==> src/rtl/fir_tap_sequencer_if.sv <==
// fir_tap_sequencer_if: sample, coefficient, MAC operand and result bus of the tap sequencer
interface fir_tap_sequencer_if #(parameter int DWIDTH = 16, parameter int AWIDTH = 6);
  logic              frame_start, ovr_clr, mac_vld, mac_clr, y_vld, busy, ovr;
  logic [DWIDTH-1:0] din, coef_data, mac_acc, mac_a, mac_b, y;
  logic [AWIDTH-1:0] coef_addr;
  modport master (output frame_start, ovr_clr, din, coef_data, mac_acc,
                  input  coef_addr, mac_a, mac_b, mac_vld, mac_clr, y, y_vld, busy, ovr);
  modport slave  (input  frame_start, ovr_clr, din, coef_data, mac_acc,
                  output coef_addr, mac_a, mac_b, mac_vld, mac_clr, y, y_vld, busy, ovr);
endinterface

==> src/rtl/fir_tap_sequencer.sv <==
// fir_tap_sequencer: walks all taps per sample, feeds aligned operand pairs to the MAC, captures the sum
module fir_tap_sequencer #(
  parameter int DWIDTH  = 16,
  parameter int AWIDTH  = 6,
  parameter int MAC_LAT = 3
) (
  input logic clk_64x,
  input logic rst_n,
  fir_tap_sequencer_if.slave s
);
  typedef enum logic {IDLE, RUN} state_t;
  state_t            state_q, state_d;
  logic [AWIDTH-1:0] addr_q, addr_d;
  logic              start, issue, last, ovr_d;
  logic              s1_vld_q, s1_clr_q, s1_last_q;
  logic              mac_vld_q, mac_clr_q, mac_last_q;
  logic [DWIDTH-1:0] mac_a_q, mac_b_q, y_q;
  logic [MAC_LAT-1:0] tag_q;
  logic              y_vld_q, ovr_q;
  assign start = (state_q == IDLE) & s.frame_start;
  assign issue = start | (state_q == RUN);
  assign last  = (state_q == RUN) & (addr_q == '1);
  always_comb begin
    state_d = start ? RUN : last ? IDLE : state_q;
    addr_d  = issue ? addr_q + 1'b1 : '0;
    ovr_d   = ((state_q == RUN) & s.frame_start) | (ovr_q & ~s.ovr_clr);
  end
  // stage 1 marks the cycle the ROM word and din for a tap are present; the tag then tracks MAC latency
  always_ff @(posedge clk_64x or negedge rst_n)
    if (!rst_n) begin
      state_q    <= IDLE;
      addr_q     <= '0;
      s1_vld_q   <= 1'b0;
      s1_clr_q   <= 1'b0;
      s1_last_q  <= 1'b0;
      mac_vld_q  <= 1'b0;
      mac_clr_q  <= 1'b0;
      mac_last_q <= 1'b0;
      mac_a_q    <= '0;
      mac_b_q    <= '0;
      tag_q      <= '0;
      y_vld_q    <= 1'b0;
      y_q        <= '0;
      ovr_q      <= 1'b0;
    end else begin
      state_q    <= state_d;
      addr_q     <= addr_d;
      s1_vld_q   <= issue;
      s1_clr_q   <= start;
      s1_last_q  <= last;
      mac_vld_q  <= s1_vld_q;
      mac_clr_q  <= s1_clr_q;
      mac_last_q <= s1_last_q;
      if (s1_vld_q) begin
        mac_a_q <= s.din;
        mac_b_q <= s.coef_data;
      end
      tag_q      <= MAC_LAT'({tag_q, mac_last_q});
      y_vld_q    <= tag_q[MAC_LAT-1];
      if (tag_q[MAC_LAT-1]) y_q <= s.mac_acc;
      ovr_q      <= ovr_d;
    end
  assign s.coef_addr = addr_q;
  assign s.mac_a     = mac_a_q;
  assign s.mac_b     = mac_b_q;
  assign s.mac_vld   = mac_vld_q;
  assign s.mac_clr   = mac_clr_q;
  assign s.y         = y_q;
  assign s.y_vld     = y_vld_q;
  assign s.ovr       = ovr_q;
  assign s.busy      = (state_q == RUN) | s1_vld_q | mac_vld_q | (|tag_q) | y_vld_q;
endmodule

==> src/flat_wrapper.sv <==
// flat-port wrapper written by rule: the top's interface ports become plain ports
module fir_tap_sequencer_flat 
#(
  parameter int DWIDTH  = 16,
  parameter int AWIDTH  = 6,
  parameter int MAC_LAT = 3
)
  (clk_64x, rst_n, s_frame_start, s_ovr_clr, s_din, s_coef_data, s_mac_acc, s_coef_addr, s_mac_a, s_mac_b, s_mac_vld, s_mac_clr, s_y, s_y_vld, s_busy, s_ovr);
  fir_tap_sequencer_if #(.DWIDTH(DWIDTH), .AWIDTH(AWIDTH)) s_i ();
  input logic clk_64x;
  input logic rst_n;
  input wire logic [$bits(s_i.frame_start)-1:0] s_frame_start;
  input wire logic [$bits(s_i.ovr_clr)-1:0] s_ovr_clr;
  input wire logic [$bits(s_i.din)-1:0] s_din;
  input wire logic [$bits(s_i.coef_data)-1:0] s_coef_data;
  input wire logic [$bits(s_i.mac_acc)-1:0] s_mac_acc;
  output wire logic [$bits(s_i.coef_addr)-1:0] s_coef_addr;
  output wire logic [$bits(s_i.mac_a)-1:0] s_mac_a;
  output wire logic [$bits(s_i.mac_b)-1:0] s_mac_b;
  output wire logic [$bits(s_i.mac_vld)-1:0] s_mac_vld;
  output wire logic [$bits(s_i.mac_clr)-1:0] s_mac_clr;
  output wire logic [$bits(s_i.y)-1:0] s_y;
  output wire logic [$bits(s_i.y_vld)-1:0] s_y_vld;
  output wire logic [$bits(s_i.busy)-1:0] s_busy;
  output wire logic [$bits(s_i.ovr)-1:0] s_ovr;
  assign s_i.frame_start = s_frame_start;
  assign s_i.ovr_clr = s_ovr_clr;
  assign s_i.din = s_din;
  assign s_i.coef_data = s_coef_data;
  assign s_i.mac_acc = s_mac_acc;
  assign s_coef_addr = s_i.coef_addr;
  assign s_mac_a = s_i.mac_a;
  assign s_mac_b = s_i.mac_b;
  assign s_mac_vld = s_i.mac_vld;
  assign s_mac_clr = s_i.mac_clr;
  assign s_y = s_i.y;
  assign s_y_vld = s_i.y_vld;
  assign s_busy = s_i.busy;
  assign s_ovr = s_i.ovr;
  fir_tap_sequencer #(.DWIDTH(DWIDTH), .AWIDTH(AWIDTH), .MAC_LAT(MAC_LAT)) u_core (.clk_64x(clk_64x), .rst_n(rst_n), .s(s_i));
endmodule
==> config.mk <==
export PLATFORM = asap7
export DESIGN_NAME = fir_tap_sequencer_flat
export DESIGN_NICKNAME = d
export VERILOG_FILES = /design/src/rtl/fir_tap_sequencer_if.sv /design/src/rtl/fir_tap_sequencer.sv /design/src/flat_wrapper.sv
export SDC_FILE = /design/constraint.sdc
export NUM_CORES = 1
export LEC_CHECK = 0
export CORE_UTILIZATION = 50
export CORNER = TC
export CTS_CLUSTER_SIZE = 40
export DETAILED_ROUTE_END_ITERATION = 8
export DONT_BUFFER_PORTS = 1
export PLACE_DENSITY = 0.7
export SYNTH_ARGS = -nofsm -noshare
export SYNTH_HDL_FRONTEND = slang
export SYNTH_SLANG_ARGS = --single-unit
==> constraint.sdc <==
# times in ps, capacitances in fF
create_clock -name clk_64x -period 190 [get_ports clk_64x]
set_clock_uncertainty 20 [all_clocks]
set_input_delay 38 -clock clk_64x [delete_from_list [all_inputs] [get_ports clk_64x]]
set_output_delay 38 -clock clk_64x [all_outputs]
set_load 0.5 [all_outputs]
======== Word-level counts from Yosys, hierarchy flattened ========
Cells that the tools add are included.
word-level totals
  bits in registers ....................... 66
  bits in latches ......................... 0
  RAM bits ................................ 0
  bits in read-only memories .............. 0
  input port bits ......................... 52
  output and inout bits ................... 59
  logic and storage cells ................. 33
  memories ................................ 0
cells by class
  add/subtract/negate cells ............... 1
  $mul .................................... 0
  divide/modulo/power cells ............... 0
  $lt $le $gt $ge ......................... 0
  eq/ne operators ......................... 1
  shifts and indexed selects .............. 0
  mux-type cells .......................... 3
  bitwise operators ....................... 12
  reductions and logical operators ........ 2
operators with widths
  operator                                     number
  adder 6 x 1 -> 6 bit, second input constant  1
  equality test 6 bit, second input constant   1
  2-to-1 mux 6 bit                             1
  OR 1 bit                                     6
  AND 1 bit                                    4
  OR reduction 3 bit                           1
  2-to-1 mux 1 bit                             2
  NOT 1 bit                                    2
  nonzero test 2 bit                           1

======== Depth between registers and ports, before layout ========
Gate-level depths: netlist (run 1).
  depth after elaboration ................. 4
  depth in mapped cells ................... 4
  gate-level depth less buffers ........... 3

======== Worst setup path before layout (run 1) ========
Ideal clock, no wire load.
  path type ............................... reg-to-reg
  start point ............................. register u_core.addr_q[1] (netlist: u_core.s.coef_addr[1])
  end point ............................... register u_core.addr_q[5] (netlist: u_core.s.coef_addr[5])
  setup time .............................. 18.6 ps
  arrival time ............................ 176.2 ps
  required time ........................... 151.4 ps
  slack ................................... -24.9 ps
  cell stages (with the launch flop) ...... 4
  buffers on the path ..................... 0
  period minus slack after synthesis ...... 214.9 ps
  path through ............................ DFFASRHQNx1 OR5x1 XNOR2x2 AND2x4
on the way
  cells in the longest elaborated chain, start to end .. 2
ends and longest elaborated chain
  what                      RTL line                 source
  start: declaration        fir_tap_sequencer.sv:13  logic [AWIDTH-1:0] addr_q, addr_d;
  start signal: assignment  fir_tap_sequencer.sv:47  addr_q <= addr_d;
  adder 6 x 1 -> 6 bit      fir_tap_sequencer.sv:25  addr_d = issue ? addr_q + 1'b1 : '0;
  2-to-1 mux 6 bit          fir_tap_sequencer.sv:25
  via u_core.addr_d[5]      fir_tap_sequencer.sv:13
The timed path passes the listed nets, and every way through them passes these cells.
A chain may end at the register's enable or synchronous reset.

======== Worst setup path after layout (run 1) ========
  start point ............................. register u_core.mac_vld_q (netlist: u_core.s.mac_vld)
  end point ............................... output port s_busy
on the way
  cells in the longest elaborated chain, start to end .. 3
ends and longest elaborated chain
  what                      RTL line                 source
  start: declaration        fir_tap_sequencer.sv:16  logic mac_vld_q, mac_clr_q, mac_last_q;
  start signal: assignment  fir_tap_sequencer.sv:51  mac_vld_q <= s1_vld_q;
  OR 1 bit (3 in a row)     fir_tap_sequencer.sv:71  assign s.busy = (state_q == RUN) | s1_vld_q | mac_vld_q | (|tag_q) | y_vld_q;
  end: declaration          flat_wrapper.sv:24       output wire logic [$bits(s_i.busy)-1:0] s_busy;
Every way passes these cells.

==> results of run 1 <==
## layout make-up
cell class	instances	area [µm²]	area share
Multi-Input combinational cell	117	10.70	0.1729
Tap cell	64	1.866	0.03015
Clock buffer	11	1.035	0.01673
Clock inverter	5	0.4374	0.007067
Tie cell	66	2.887	0.04664
Inverter	68	3.164	0.05112
Timing Repair Buffer	216	16.78	0.2711
Sequential cell	66	25.02	0.4042
## worst paths after layout
check                                        end  slack [ps]  cells past startpoint
setup / recovery                          s_busy         -68                      3
hold / removal                    u_core.s.y[10]           3                      4
setup reg to reg           u_core.s.coef_addr[5]         -38                      4
hold reg to reg                 u_core.s.mac_clr          22                      1
max in group asynchronous      u_core.s.mac_b[0]          97                      4
min in group asynchronous     u_core.s.mac_b[14]           6                      4
## Yosys cell counts
cell / count / area share
BUFx2_ASAP7_75t_R: 7 / 0.013
TIEHIx1_ASAP7_75t_R: 1 / 0.0011
XOR2x2_ASAP7_75t_R: 1 / 0.0041
XNOR2x2_ASAP7_75t_R: 1 / 0.0041
OR4x2_ASAP7_75t_R: 1 / 0.0030
OR5x1_ASAP7_75t_R: 1 / 0.0030
BUFx3_ASAP7_75t_R: 1 / 0.0022
AO21x1_ASAP7_75t_R: 49 / 0.11
AND2x2_ASAP7_75t_R: 51 / 0.11
NAND2x1_ASAP7_75t_R: 3 / 0.0067
BUFx4f_ASAP7_75t_R: 1 / 0.0030
AND4x1_ASAP7_75t_R: 2 / 0.0052
AND3x1_ASAP7_75t_R: 3 / 0.0067
OAI22x1_ASAP7_75t_R: 1 / 0.0037
DFFASRHQNx1_ASAP7_75t_R: 66 / 0.64
OR3x1_ASAP7_75t_R: 2 / 0.0044
INVx1_ASAP7_75t_R: 68 / 0.075
AND2x4_ASAP7_75t_R: 2 / 0.0074
## state kept, by name, summed over array words and instances (netlist names)
name                cells
u_core.mac_last_q       1
u_core.s.mac_a         16
u_core.s1_clr_q         1
u_core.s.mac_b         16
u_core.state_q          1
u_core.s.mac_clr        1
u_core.s.y_vld          1
u_core.s.mac_vld        1
u_core.s.y             16
u_core.s.ovr            1
u_core.s.coef_addr      6
u_core.tag_q            3
u_core.s1_last_q        1
u_core.s1_vld_q         1
## layer usage
metal	global-route usage	vias to the layer above	part of all wire
M1	-	1273	-
M2	0.1825	1751	0.29
M3	0.1844	301	0.51
M4	0.03644	81	0.12
M5	0.05347	0	0.070
M6	0	0	0
M7	0	-	0
## tightest hold or removal path: stages
cell and delay, ps:
BUFx2_ASAP7_75t_R 15, BUFx2_ASAP7_75t_R 17, BUFx2_ASAP7_75t_R 17, AO21x1_ASAP7_75t_R 19
## where the power goes
group	internal, W	switching (W)	leakage [nW]
clock network	0.0000998	0.000154	1.67
registers	0.000488	0.0000378	11.3
logic	0.000293	0.000212	33.9
## stage by stage
stage | cell area, µm² | power (W)
floorplan | 42.27 | 0.0008321
global placement | 45.20 | 0.0009038
detailed placement | 45.20 | 0.0009083
CTS | 55.19 | 0.001236
global route | 61.89 | 0.001330
finish | 61.89 | 0.001284
## cells by family after synthesis
logic type / synth area share
compound gates: 0.1125
other cells: 0.001110
xor+xnor: 0.008142
simple gates: 0.1495
flops: 0.6351
buf+inv: 0.09363
## timing repair
action / CTS / global route
pin swaps: 3 / 3
endpoints found under the setup margin: 110 / 114
cloned: 2 / 0
hold buffers: 101 / 88
setup buffers: 6 / 3
hold endpoints to repair: 124 / 44
==> run metrics, run 1 <==
Worst setup startpoint=u_core.s.mac_vld; IO Count=111; remaining design rule violation count=0; path category of the worst min-delay check=primary input to register; number of register bits inferred by synthesis=66; half-perimeter wire length after placement=538.6 µm; M4 Wirelength=126 µm; Hold Slack=2.708 ps; Detail Route M3 WL=524 µm; synthesized area divided by synthesized cell count=0.1509 µm²; dpl ws=-17.56 ps; pins over their slew limit=0; most frequent cell on the critical path=AND4x1_ASAP7_75t_R; insertion delay to the later sink of the worst-skew pair=63 ps; die height=10.88 µm; leading cell types in the layout, fill and taps excluded=198 x BUFx2_ASAP7_75t_R, 66 x DFFASRHQNx1_ASAP7_75t_R, 66 x TIEHIx1_ASAP7_75t_R, 60 x INVx1_ASAP7_75t_R, 51 x AND2x2_ASAP7_75t_R; detailed-route wire length=1018 µm; number of cells after detailed placement=398; violations in the final reports=setup timing; layout overhead on the synthesized area=57.11%; Root Driver=BUFx2_ASAP7_75t_R; unrepaired setup endpoints after global routing=true; overall via count from detail_route=3,406; post-route setup slack=-68.30 ps; Slew @ Worst Pin=109.9 ps; post-DR wirelength/cell=1.661 µm; overall die width=10.88 µm; Reg clk slew, reported paths=35 ps; final net count=596; family with the most delay on the worst path=flip-flops; Final Wtd Congestion=0.5208; crit path max-delay cell type=DFFASRHQNx1_ASAP7_75t_R; first-iteration detailed-routing DRC count=111; overall routing resource usage=0.09246; achievable clock frequency=3871 MHz; first-pass GRT wire length=1388 µm; post-synthesis cell area=39.40 µm²; type of element capturing the critical path=output pin; critical path peak fanout=2; outcome=finished with violations; shortest period the worst path allows=258.3 ps; post-route ant nets=0; number of non-filler instances in the completed layout=613; Yosys warning count=1; average vias per placed instance=5.556; instance count of the mapped netlist=261; length of routed wiring on M2=296 µm; DIE AREA=118.3 µm²; longest individual stage delay on the worst path=65 ps; count of max-cap constraint violations=0; fraction of final layout cells with drive strength greater than 1=0.5410; CTS tree=built; number of filler instances in the final layout=304; critical path, cell by cell=AND4x1 -> AND4x1 -> INVx1; maximum buffer depth of the clock tree=2; ratio of final minimum period to clock period=1.359; via count of the first global-routing pass=2,935; final setup fails=97; antenna fix cells=0; power density over the cells=20,750 nW/µm²; peak supply drop=6.013 mV; number of port buffers=0; sequential element share of the synthesized area=0.6351; overflow left after global routing=0; sum of negative setup slack=-1127 ps; worst hold start=s_mac_acc[10]; required time of the critical path=132 ps; Worst Path Buf+Inv=1; 1st-pass router iterations=2; number of distinct library cells after synthesis=18; standard cell core area=76.05 µm²; WP data arrival=200 ps; H-Tree Depth=3; reg-to-reg critical path startpoint=u_core.s.coef_addr[0]; largest net degree at the start of global routing=67; CTS Buf Count=9; # rows=32; hold violation count in the final report=0; Worst Path Class, Setup=register to output pin; initial core utilization=0.5180; max-slew headroom at the worst pin=0.6566; P_leak=46.80 nW; CP startpoint kind=register; Finished Core Util=0.8138; commonest non-fill, non-tap cell in the layout=BUFx2_ASAP7_75t_R; count of clock tree sinks=66
Note: power is estimated with default switching activity, not from simulation.
==> run 2: changes to the inputs <==
--- a/config.mk
+++ b/config.mk
@@ -11,6 +11,7 @@
 export DETAILED_ROUTE_END_ITERATION = 8
 export DONT_BUFFER_PORTS = 1
 export PLACE_DENSITY = 0.7
+export RECOVER_POWER = 50
 export SYNTH_ARGS = -nofsm -noshare
 export SYNTH_HDL_FRONTEND = slang
 export SYNTH_SLANG_ARGS = --single-unit
==> run 2 against run 1 <==
The flow still finishes with violations (setup timing). Worst hold slack improved by 0.29 ps. Cell area decreased by 0.28%. Sequential cell count unchanged. Wire length increased by 0.29%. Combinational power about the same. Sequential share of layout area increased by 0.11 points. Worst setup slack improved by 0.12 ps. First-iteration DRC count increased by 32%. Critical path depth unchanged. Power about the same. Critical endpoint unchanged. Highest routed layer unchanged.
==> run metrics, run 2 (synthesized netlist as in run 1, its figures left out) <==
fraction of final layout cells with drive strength greater than 1=0.5410 (unchanged); first-iteration detailed-routing DRC count=147 (+32%); power density over the cells=20,820 nW/µm² (+0.33%); half-perimeter wire length after placement=538.6 µm (unchanged); critical path, cell by cell=AND4x1 -> AND4x1 -> INVx1; Worst Path Class, Setup=register to output pin; M4 Wirelength=123 µm (-2.4%); outcome=finished with violations; worst hold start=s_mac_acc[10]; post-DR wirelength/cell=1.666 µm (+0.29%); Worst setup startpoint=u_core.s.mac_vld; overall die width=10.88 µm (unchanged); post-route setup slack=-68.18 ps (+0.1173 ps); final setup fails=97 (unchanged); CTS tree=built; average vias per placed instance=5.576 (+0.35%); count of clock tree sinks=66 (unchanged); Detail Route M3 WL=526 µm (+0.38%); pins over their slew limit=0 (unchanged); first-pass GRT wire length=1388 µm (unchanged); overall via count from detail_route=3,418 (+0.35%); 1st-pass router iterations=3 (+1); cell internal power dissipation=0.0008799 W (about the same); overflow left after global routing=0 (unchanged); layout overhead on the synthesized area=56.66%; path category of the worst min-delay check=primary input to register; count of max-cap constraint violations=0 (unchanged); switching fraction of total power=0.3152 (+0.0008188); detailed-route wire length=1021 µm (+0.29%); clock share of power=0.198 (about the same); Final Wtd Congestion=0.5208 (unchanged); critical path peak fanout=2 (unchanged); ratio of final minimum period to clock period=1.359 (about the same); insertion delay to the later sink of the worst-skew pair=63 ps (about the same); CP startpoint kind=register; initial core utilization=0.5180 (unchanged); antenna fix cells=0 (unchanged); post-route ant nets=0 (unchanged); maximum buffer depth of the clock tree=2 (unchanged); overall routing resource usage=0.09246 (unchanged); Hold Slack=3.000 ps (+0.2918 ps); via count of the first global-routing pass=2,935 (unchanged); number of filler instances in the final layout=306 (+0.66%); Reg power frac=0.410 (about the same); P_sw=0.0004051 W (+0.31%); fin area=61.72 µm² (-0.28%); reg-to-reg critical path startpoint=u_core.s.coef_addr[0]; DIE AREA=118.3 µm² (unchanged); shortest period the worst path allows=258.2 ps (-0.1173 ps); Cell Area, Placed=45.20 µm² (unchanged); H-Tree Depth=3 (unchanged); leading cell types in the layout, fill and taps excluded=199 x BUFx2_ASAP7_75t_R, 66 x DFFASRHQNx1_ASAP7_75t_R, 66 x TIEHIx1_ASAP7_75t_R, 60 x INVx1_ASAP7_75t_R, 51 x AND2x2_ASAP7_75t_R; achievable clock frequency=3873 MHz (about the same); number of cells on the worst reg-to-reg path=4 (unchanged); dpl ws=-17.56 ps (unchanged); P_leak=46.51 nW (-0.62%); remaining design rule violation count=0 (unchanged); max-slew headroom at the worst pin=0.08066 (-0.5759); # rows=32 (unchanged); hold violation count in the final report=0 (unchanged); length of routed wiring on M2=299 µm (+1.0%); commonest non-fill, non-tap cell in the layout=BUFx2_ASAP7_75t_R; worst hold path depth=4 (unchanged); die height=10.88 µm (unchanged); CTS Buf Count=9 (unchanged); number of port buffers=0 (unchanged); share of total power in combinational logic=0.392 (about the same); longest individual stage delay on the worst path=65 ps (about the same); violations in the final reports=setup timing; type of element capturing the critical path=output pin; required time of the critical path=132 ps (about the same); most frequent cell on the critical path=AND4x1_ASAP7_75t_R; Slew @ Worst Pin=294.2 ps (+184.3 ps); WP data arrival=200 ps (about the same); unrepaired setup endpoints after global routing=true; final net count=596 (unchanged); peak supply drop=6.017 mV (about the same); IO Count=111 (unchanged); largest net degree at the start of global routing=67 (unchanged); Root Driver=BUFx2_ASAP7_75t_R; Reg clk slew, reported paths=36 ps (about the same); standard cell core area=76.05 µm² (unchanged); crit path max-delay cell type=DFFASRHQNx1_ASAP7_75t_R; Finished Core Util=0.8115 (-0.002301)
## run 2: changes by cell type in the layout (fill, tap and decap cells not counted)
cell,before,now
BUFx4_ASAP7_75t_R,0,1
BUFx8_ASAP7_75t_R,3,1
BUFx2_ASAP7_75t_R,198,199
## run 2: final timing paths
check	to	slack, ps
worst max-delay path	s_busy	-68
worst min-delay path	u_core.s.y[10]	3
worst max register to register	u_core.s.coef_addr[5]	-37
worst min register to register	u_core.s.mac_clr	22
max in group asynchronous	u_core.s.mac_a[3]	23
min in group asynchronous	u_core.s.mac_b[14]	57
## run 2: stage by stage
step | setup TNS [ps] | power (W) | std cells
finish | -1117 | 0.001285 | 613
detailed placement | -198.3 | 0.0009083 | 398
global route | -1880 | 0.001329 | 613
floorplan | -79.29 | 0.0008321 | 326
global placement | -141.9 | 0.0009038 | 398
CTS | -1138 | 0.001236 | 522
## run 2: layout make-up
| cell class | count | area (µm²) | area share |
|---|---|---|---|
| Timing Repair Buffer | 216 | 16.61 | 0.2691 |
| Inverter | 68 | 3.164 | 0.05126 |
| Sequential cell | 66 | 25.02 | 0.4054 |
| Tap cell | 64 | 1.866 | 0.03024 |
| Clock buffer | 11 | 1.035 | 0.01677 |
| Tie cell | 66 | 2.887 | 0.04678 |
| Clock inverter | 5 | 0.4374 | 0.007087 |
| Multi-Input combinational cell | 117 | 10.70 | 0.1734 |
## run 2: layer usage
layer / vias to the layer above / GRT usage / part of all wire
M3: 291 / 0.1844 / 0.52
M1: 1273 / - / -
M5: 0 / 0.05347 / 0.070
M6: 0 / 0 / 0
M4: 83 / 0.03644 / 0.12
M7: - / 0 / 0
M2: 1771 / 0.1825 / 0.29
## run 2: critical path: cells and delay by family (launching register included)
family,cells,cell delay [ps]
flip-flops,1,65
AND/OR/NAND/NOR,2,64
buffers and inverters,1,10
## run 2: repair_timing
item	CTS	global route
endpoints found under the hold margin	124	44
setup buffers	6	3
pin swaps	3	3
setup endpoints to repair	110	114
hold buffers	101	88
gates cloned	2	0
## run 2: power by group through the flow
stage | sequential, W | clock [W] | combinational [W]
floorplan | 0.000544 | 0 | 0.000288
global placement | 0.000537 | 0 | 0.000367
detailed placement | 0.000538 | 0 | 0.000370
CTS | 0.000525 | 0.000257 | 0.000454
global route | 0.000531 | 0.000268 | 0.000531
finish | 0.000526 | 0.000255 | 0.000504
==> run 3: changes to the inputs <==
--- a/config.mk
+++ b/config.mk
@@ -5,12 +5,12 @@
 export SDC_FILE = /design/constraint.sdc
 export NUM_CORES = 1
 export LEC_CHECK = 0
-export CORE_UTILIZATION = 50
+export CORE_UTILIZATION = 56
 export CORNER = TC
 export CTS_CLUSTER_SIZE = 40
 export DETAILED_ROUTE_END_ITERATION = 8
 export DONT_BUFFER_PORTS = 1
-export PLACE_DENSITY = 0.7
+export PLACE_DENSITY = 0.77
 export RECOVER_POWER = 50
 export SYNTH_ARGS = -nofsm -noshare
 export SYNTH_HDL_FRONTEND = slang
==> run 3 against run 2 <==
The flow still finishes with violations (setup timing). Fmax is 3.4% lower. Worst hold slack better by 2.1 ps. Cell area is 2.2% higher. Sequential cell count stayed put. Critical path type unchanged.
==> run metrics, run 3 (synthesized netlist as in run 1, its figures left out) <==
Reg clk slew, reported paths=35 ps (about the same); layout overhead on the synthesized area=60.10%; maximum buffer depth of the clock tree=2 (unchanged); Root Driver=BUFx2_ASAP7_75t_R; achievable clock frequency=3741 MHz (-3.4%); max-slew headroom at the worst pin=0.09252 (+0.01185); post-route ant nets=0 (unchanged); fraction of final layout cells with drive strength greater than 1=0.5366 (-0.004354); required time of the critical path=132 ps (about the same); P_sw=0.0004226 W (+4.3%); detailed-route wire length=1189 µm (+16%); share of total power in combinational logic=0.408 (+0.016); peak supply drop=6.735 mV (+12%); power density over the cells=21,310 nW/µm² (+2.4%); number of cells after detailed placement=394 (-1.0%); pins over their slew limit=0 (unchanged); post-DR wirelength/cell=1.962 µm (+18%); Hold Slack=5.141 ps (+2.141 ps); insertion delay to the later sink of the worst-skew pair=62 ps (about the same); 1st-pass router iterations=4 (+1); M4 Wirelength=155 µm (+26%); sum of negative setup slack=-1515 ps (-398.0 ps); post-route setup slack=-77.29 ps (-9.111 ps); unrepaired setup endpoints after global routing=true; critical path peak fanout=2 (unchanged); CP startpoint kind=register; die height=10.39 µm (-4.5%); Worst Path Class, Setup=register to output pin; antenna fix cells=0 (unchanged); Reg2Reg Capture Point=u_core.s.coef_addr[5]; overall via count from detail_route=3,615 (+5.8%); ratio of final minimum period to clock period=1.407 (+0.04795); CTS Buf Count=9 (unchanged); reg-to-reg critical path startpoint=u_core.s.coef_addr[0]; count of clock tree sinks=66 (unchanged); commonest non-fill, non-tap cell in the layout=BUFx2_ASAP7_75t_R; via count of the first global-routing pass=2,998 (+2.1%); overall routing resource usage=0.1063 (+0.01385); count of max-cap constraint violations=0 (unchanged); IO Count=111 (unchanged); # rows=30 (-6.3%); Detail Route M3 WL=637 µm (+21%); outcome=finished with violations; DIE AREA=107.9 µm² (-8.8%); path category of the worst min-delay check=primary input to register; hold violation count in the final report=0 (unchanged); cell internal power dissipation=0.0009217 W (+4.7%); type of element capturing the critical path=output pin; number of cells on the worst reg-to-reg path=4 (unchanged); H-Tree Depth=3 (unchanged); final net count=593 (-0.50%); half-perimeter wire length after placement=540.9 µm (+0.43%); first-iteration detailed-routing DRC count=100 (-32%); r2r setup slk=-46 ps (-8 ps); Slew @ Worst Pin=290.4 ps (-3.794 ps); Worst setup startpoint=u_core.tag_q[2]; Final Wtd Congestion=0.5264 (+1.1%); worst hold start=s_din[15]; largest net degree at the start of global routing=67 (unchanged); switching fraction of total power=0.3143 (-0.0009075); violations in the final reports=setup timing; Overall Power=0.001344 W (+4.6%); number of port buffers=0 (unchanged); clock share of power=0.196 (-0.002); overall die width=10.39 µm (-4.5%); standard cell core area=67.36 µm² (-11%); length of routed wiring on M2=311 µm (+4.0%); Reg power frac=0.396 (-0.014); first-pass GRT wire length=1429 µm (+3.0%); shortest period the worst path allows=267.3 ps (+9.111 ps); overflow left after global routing=0 (unchanged); remaining design rule violation count=0 (unchanged); P_leak=52.26 nW (+12%); CTS tree=built; leading cell types in the layout, fill and taps excluded=190 x BUFx2_ASAP7_75t_R, 66 x DFFASRHQNx1_ASAP7_75t_R, 66 x TIEHIx1_ASAP7_75t_R, 61 x INVx1_ASAP7_75t_R, 51 x AND2x2_ASAP7_75t_R; number of non-filler instances in the completed layout=606 (-1.1%); final setup fails=113 (+16%); WP data arrival=209 ps (+9 ps); worst setup path end=s_busy; average vias per placed instance=5.965 (+7.0%); initial core utilization=0.5848 (+0.06682)
==> run 3: cell count changes in the layout (fill, tap and decap cells not counted), sizes merged <==
cell / change
INV: -1
BUF: -2
==> run 3: per-layer routing <==
| metal | vias up | GRT usage | share of wire |
|---|---|---|---|
| M2 | 1867 | 0.1980 | 0.26 |
| M7 | - | 0 | 0 |
| M5 | 2 | 0.05609 | 0.070 |
| M1 | 1267 | - | - |
| M3 | 388 | 0.2216 | 0.54 |
| M6 | 0 | 0 | 0 |
| M4 | 91 | 0.04611 | 0.13 |
==> run 3: power by group through the flow <==
stage / registers [W] / clock network [W] / logic, W
2_1_floorplan: 0.000544 / 0 / 0.000288
4_1_cts: 0.000526 / 0.000262 / 0.000472
3_3_place_gp: 0.000538 / 0 / 0.000367
6_report: 0.000532 / 0.000263 / 0.000549
5_1_grt: 0.000536 / 0.000274 / 0.000570
3_5_place_dp: 0.000540 / 0 / 0.000373
==> run 3: area by class of cell <==
type | instances | area (µm²)
tap | 60 | 1.750
multi-input combinational | 117 | 10.70
tie | 66 | 2.887
clock inverter | 3 | 0.2479
inverter | 68 | 3.266
timing repair inverter | 1 | 0.08748
sequential | 66 | 25.02
timing repair buffer | 212 | 17.83
fill | 155 | 4.287
clock buffer | 13 | 1.283
==> run 3: what timing repair did <==
| action | 4_1_cts | 5_1_grt |
|---|---|---|
| hold endpoints to repair | 124 | 43 |
| cloned | 4 | 2 |
| pin swaps | 5 | 7 |
| setup endpoints to repair | 115 | 115 |
| hold buffers | 101 | 80 |
| setup buffers | 6 | 4 |
==> run 3: how the worst min path moves through the flow <==
stage | to | depth (start not counted)
6_report | u_core.s.mac_a[15] | 4
5_1_grt | u_core.s.mac_a[7] | 4
4_1_cts | u_core.s.y[13] | 2
3_5_place_dp | u_core.s.mac_b[11] | 0
3_3_place_gp | u_core.s.mac_b[7] | 0
2_1_floorplan | u_core.mac_last_q | 0
==> run 3: per-stage QoR <==
| stage | area [µm²] | utilization | worst slack (ps) |
|---|---|---|---|
| 2_1_floorplan | 42.27 | - | -20.92 |
| 3_3_place_gp | 45.02 | 0.6684 | -19.64 |
| 3_5_place_dp | 45.02 | 0.6684 | -23.08 |
| 4_1_cts | 55.99 | 0.8312 | -69.75 |
| 5_1_grt | 63.07 | 0.9364 | -84.62 |
| 6_report | 63.07 | 0.9364 | -77.29 |
==> run 3: critical path, cell delays in order (launching register included) <==
cell	delay, ps
DFFASRHQNx1_ASAP7_75t_R	68
AND4x1_ASAP7_75t_R	35
AND4x1_ASAP7_75t_R	33
INVx1_ASAP7_75t_R	12
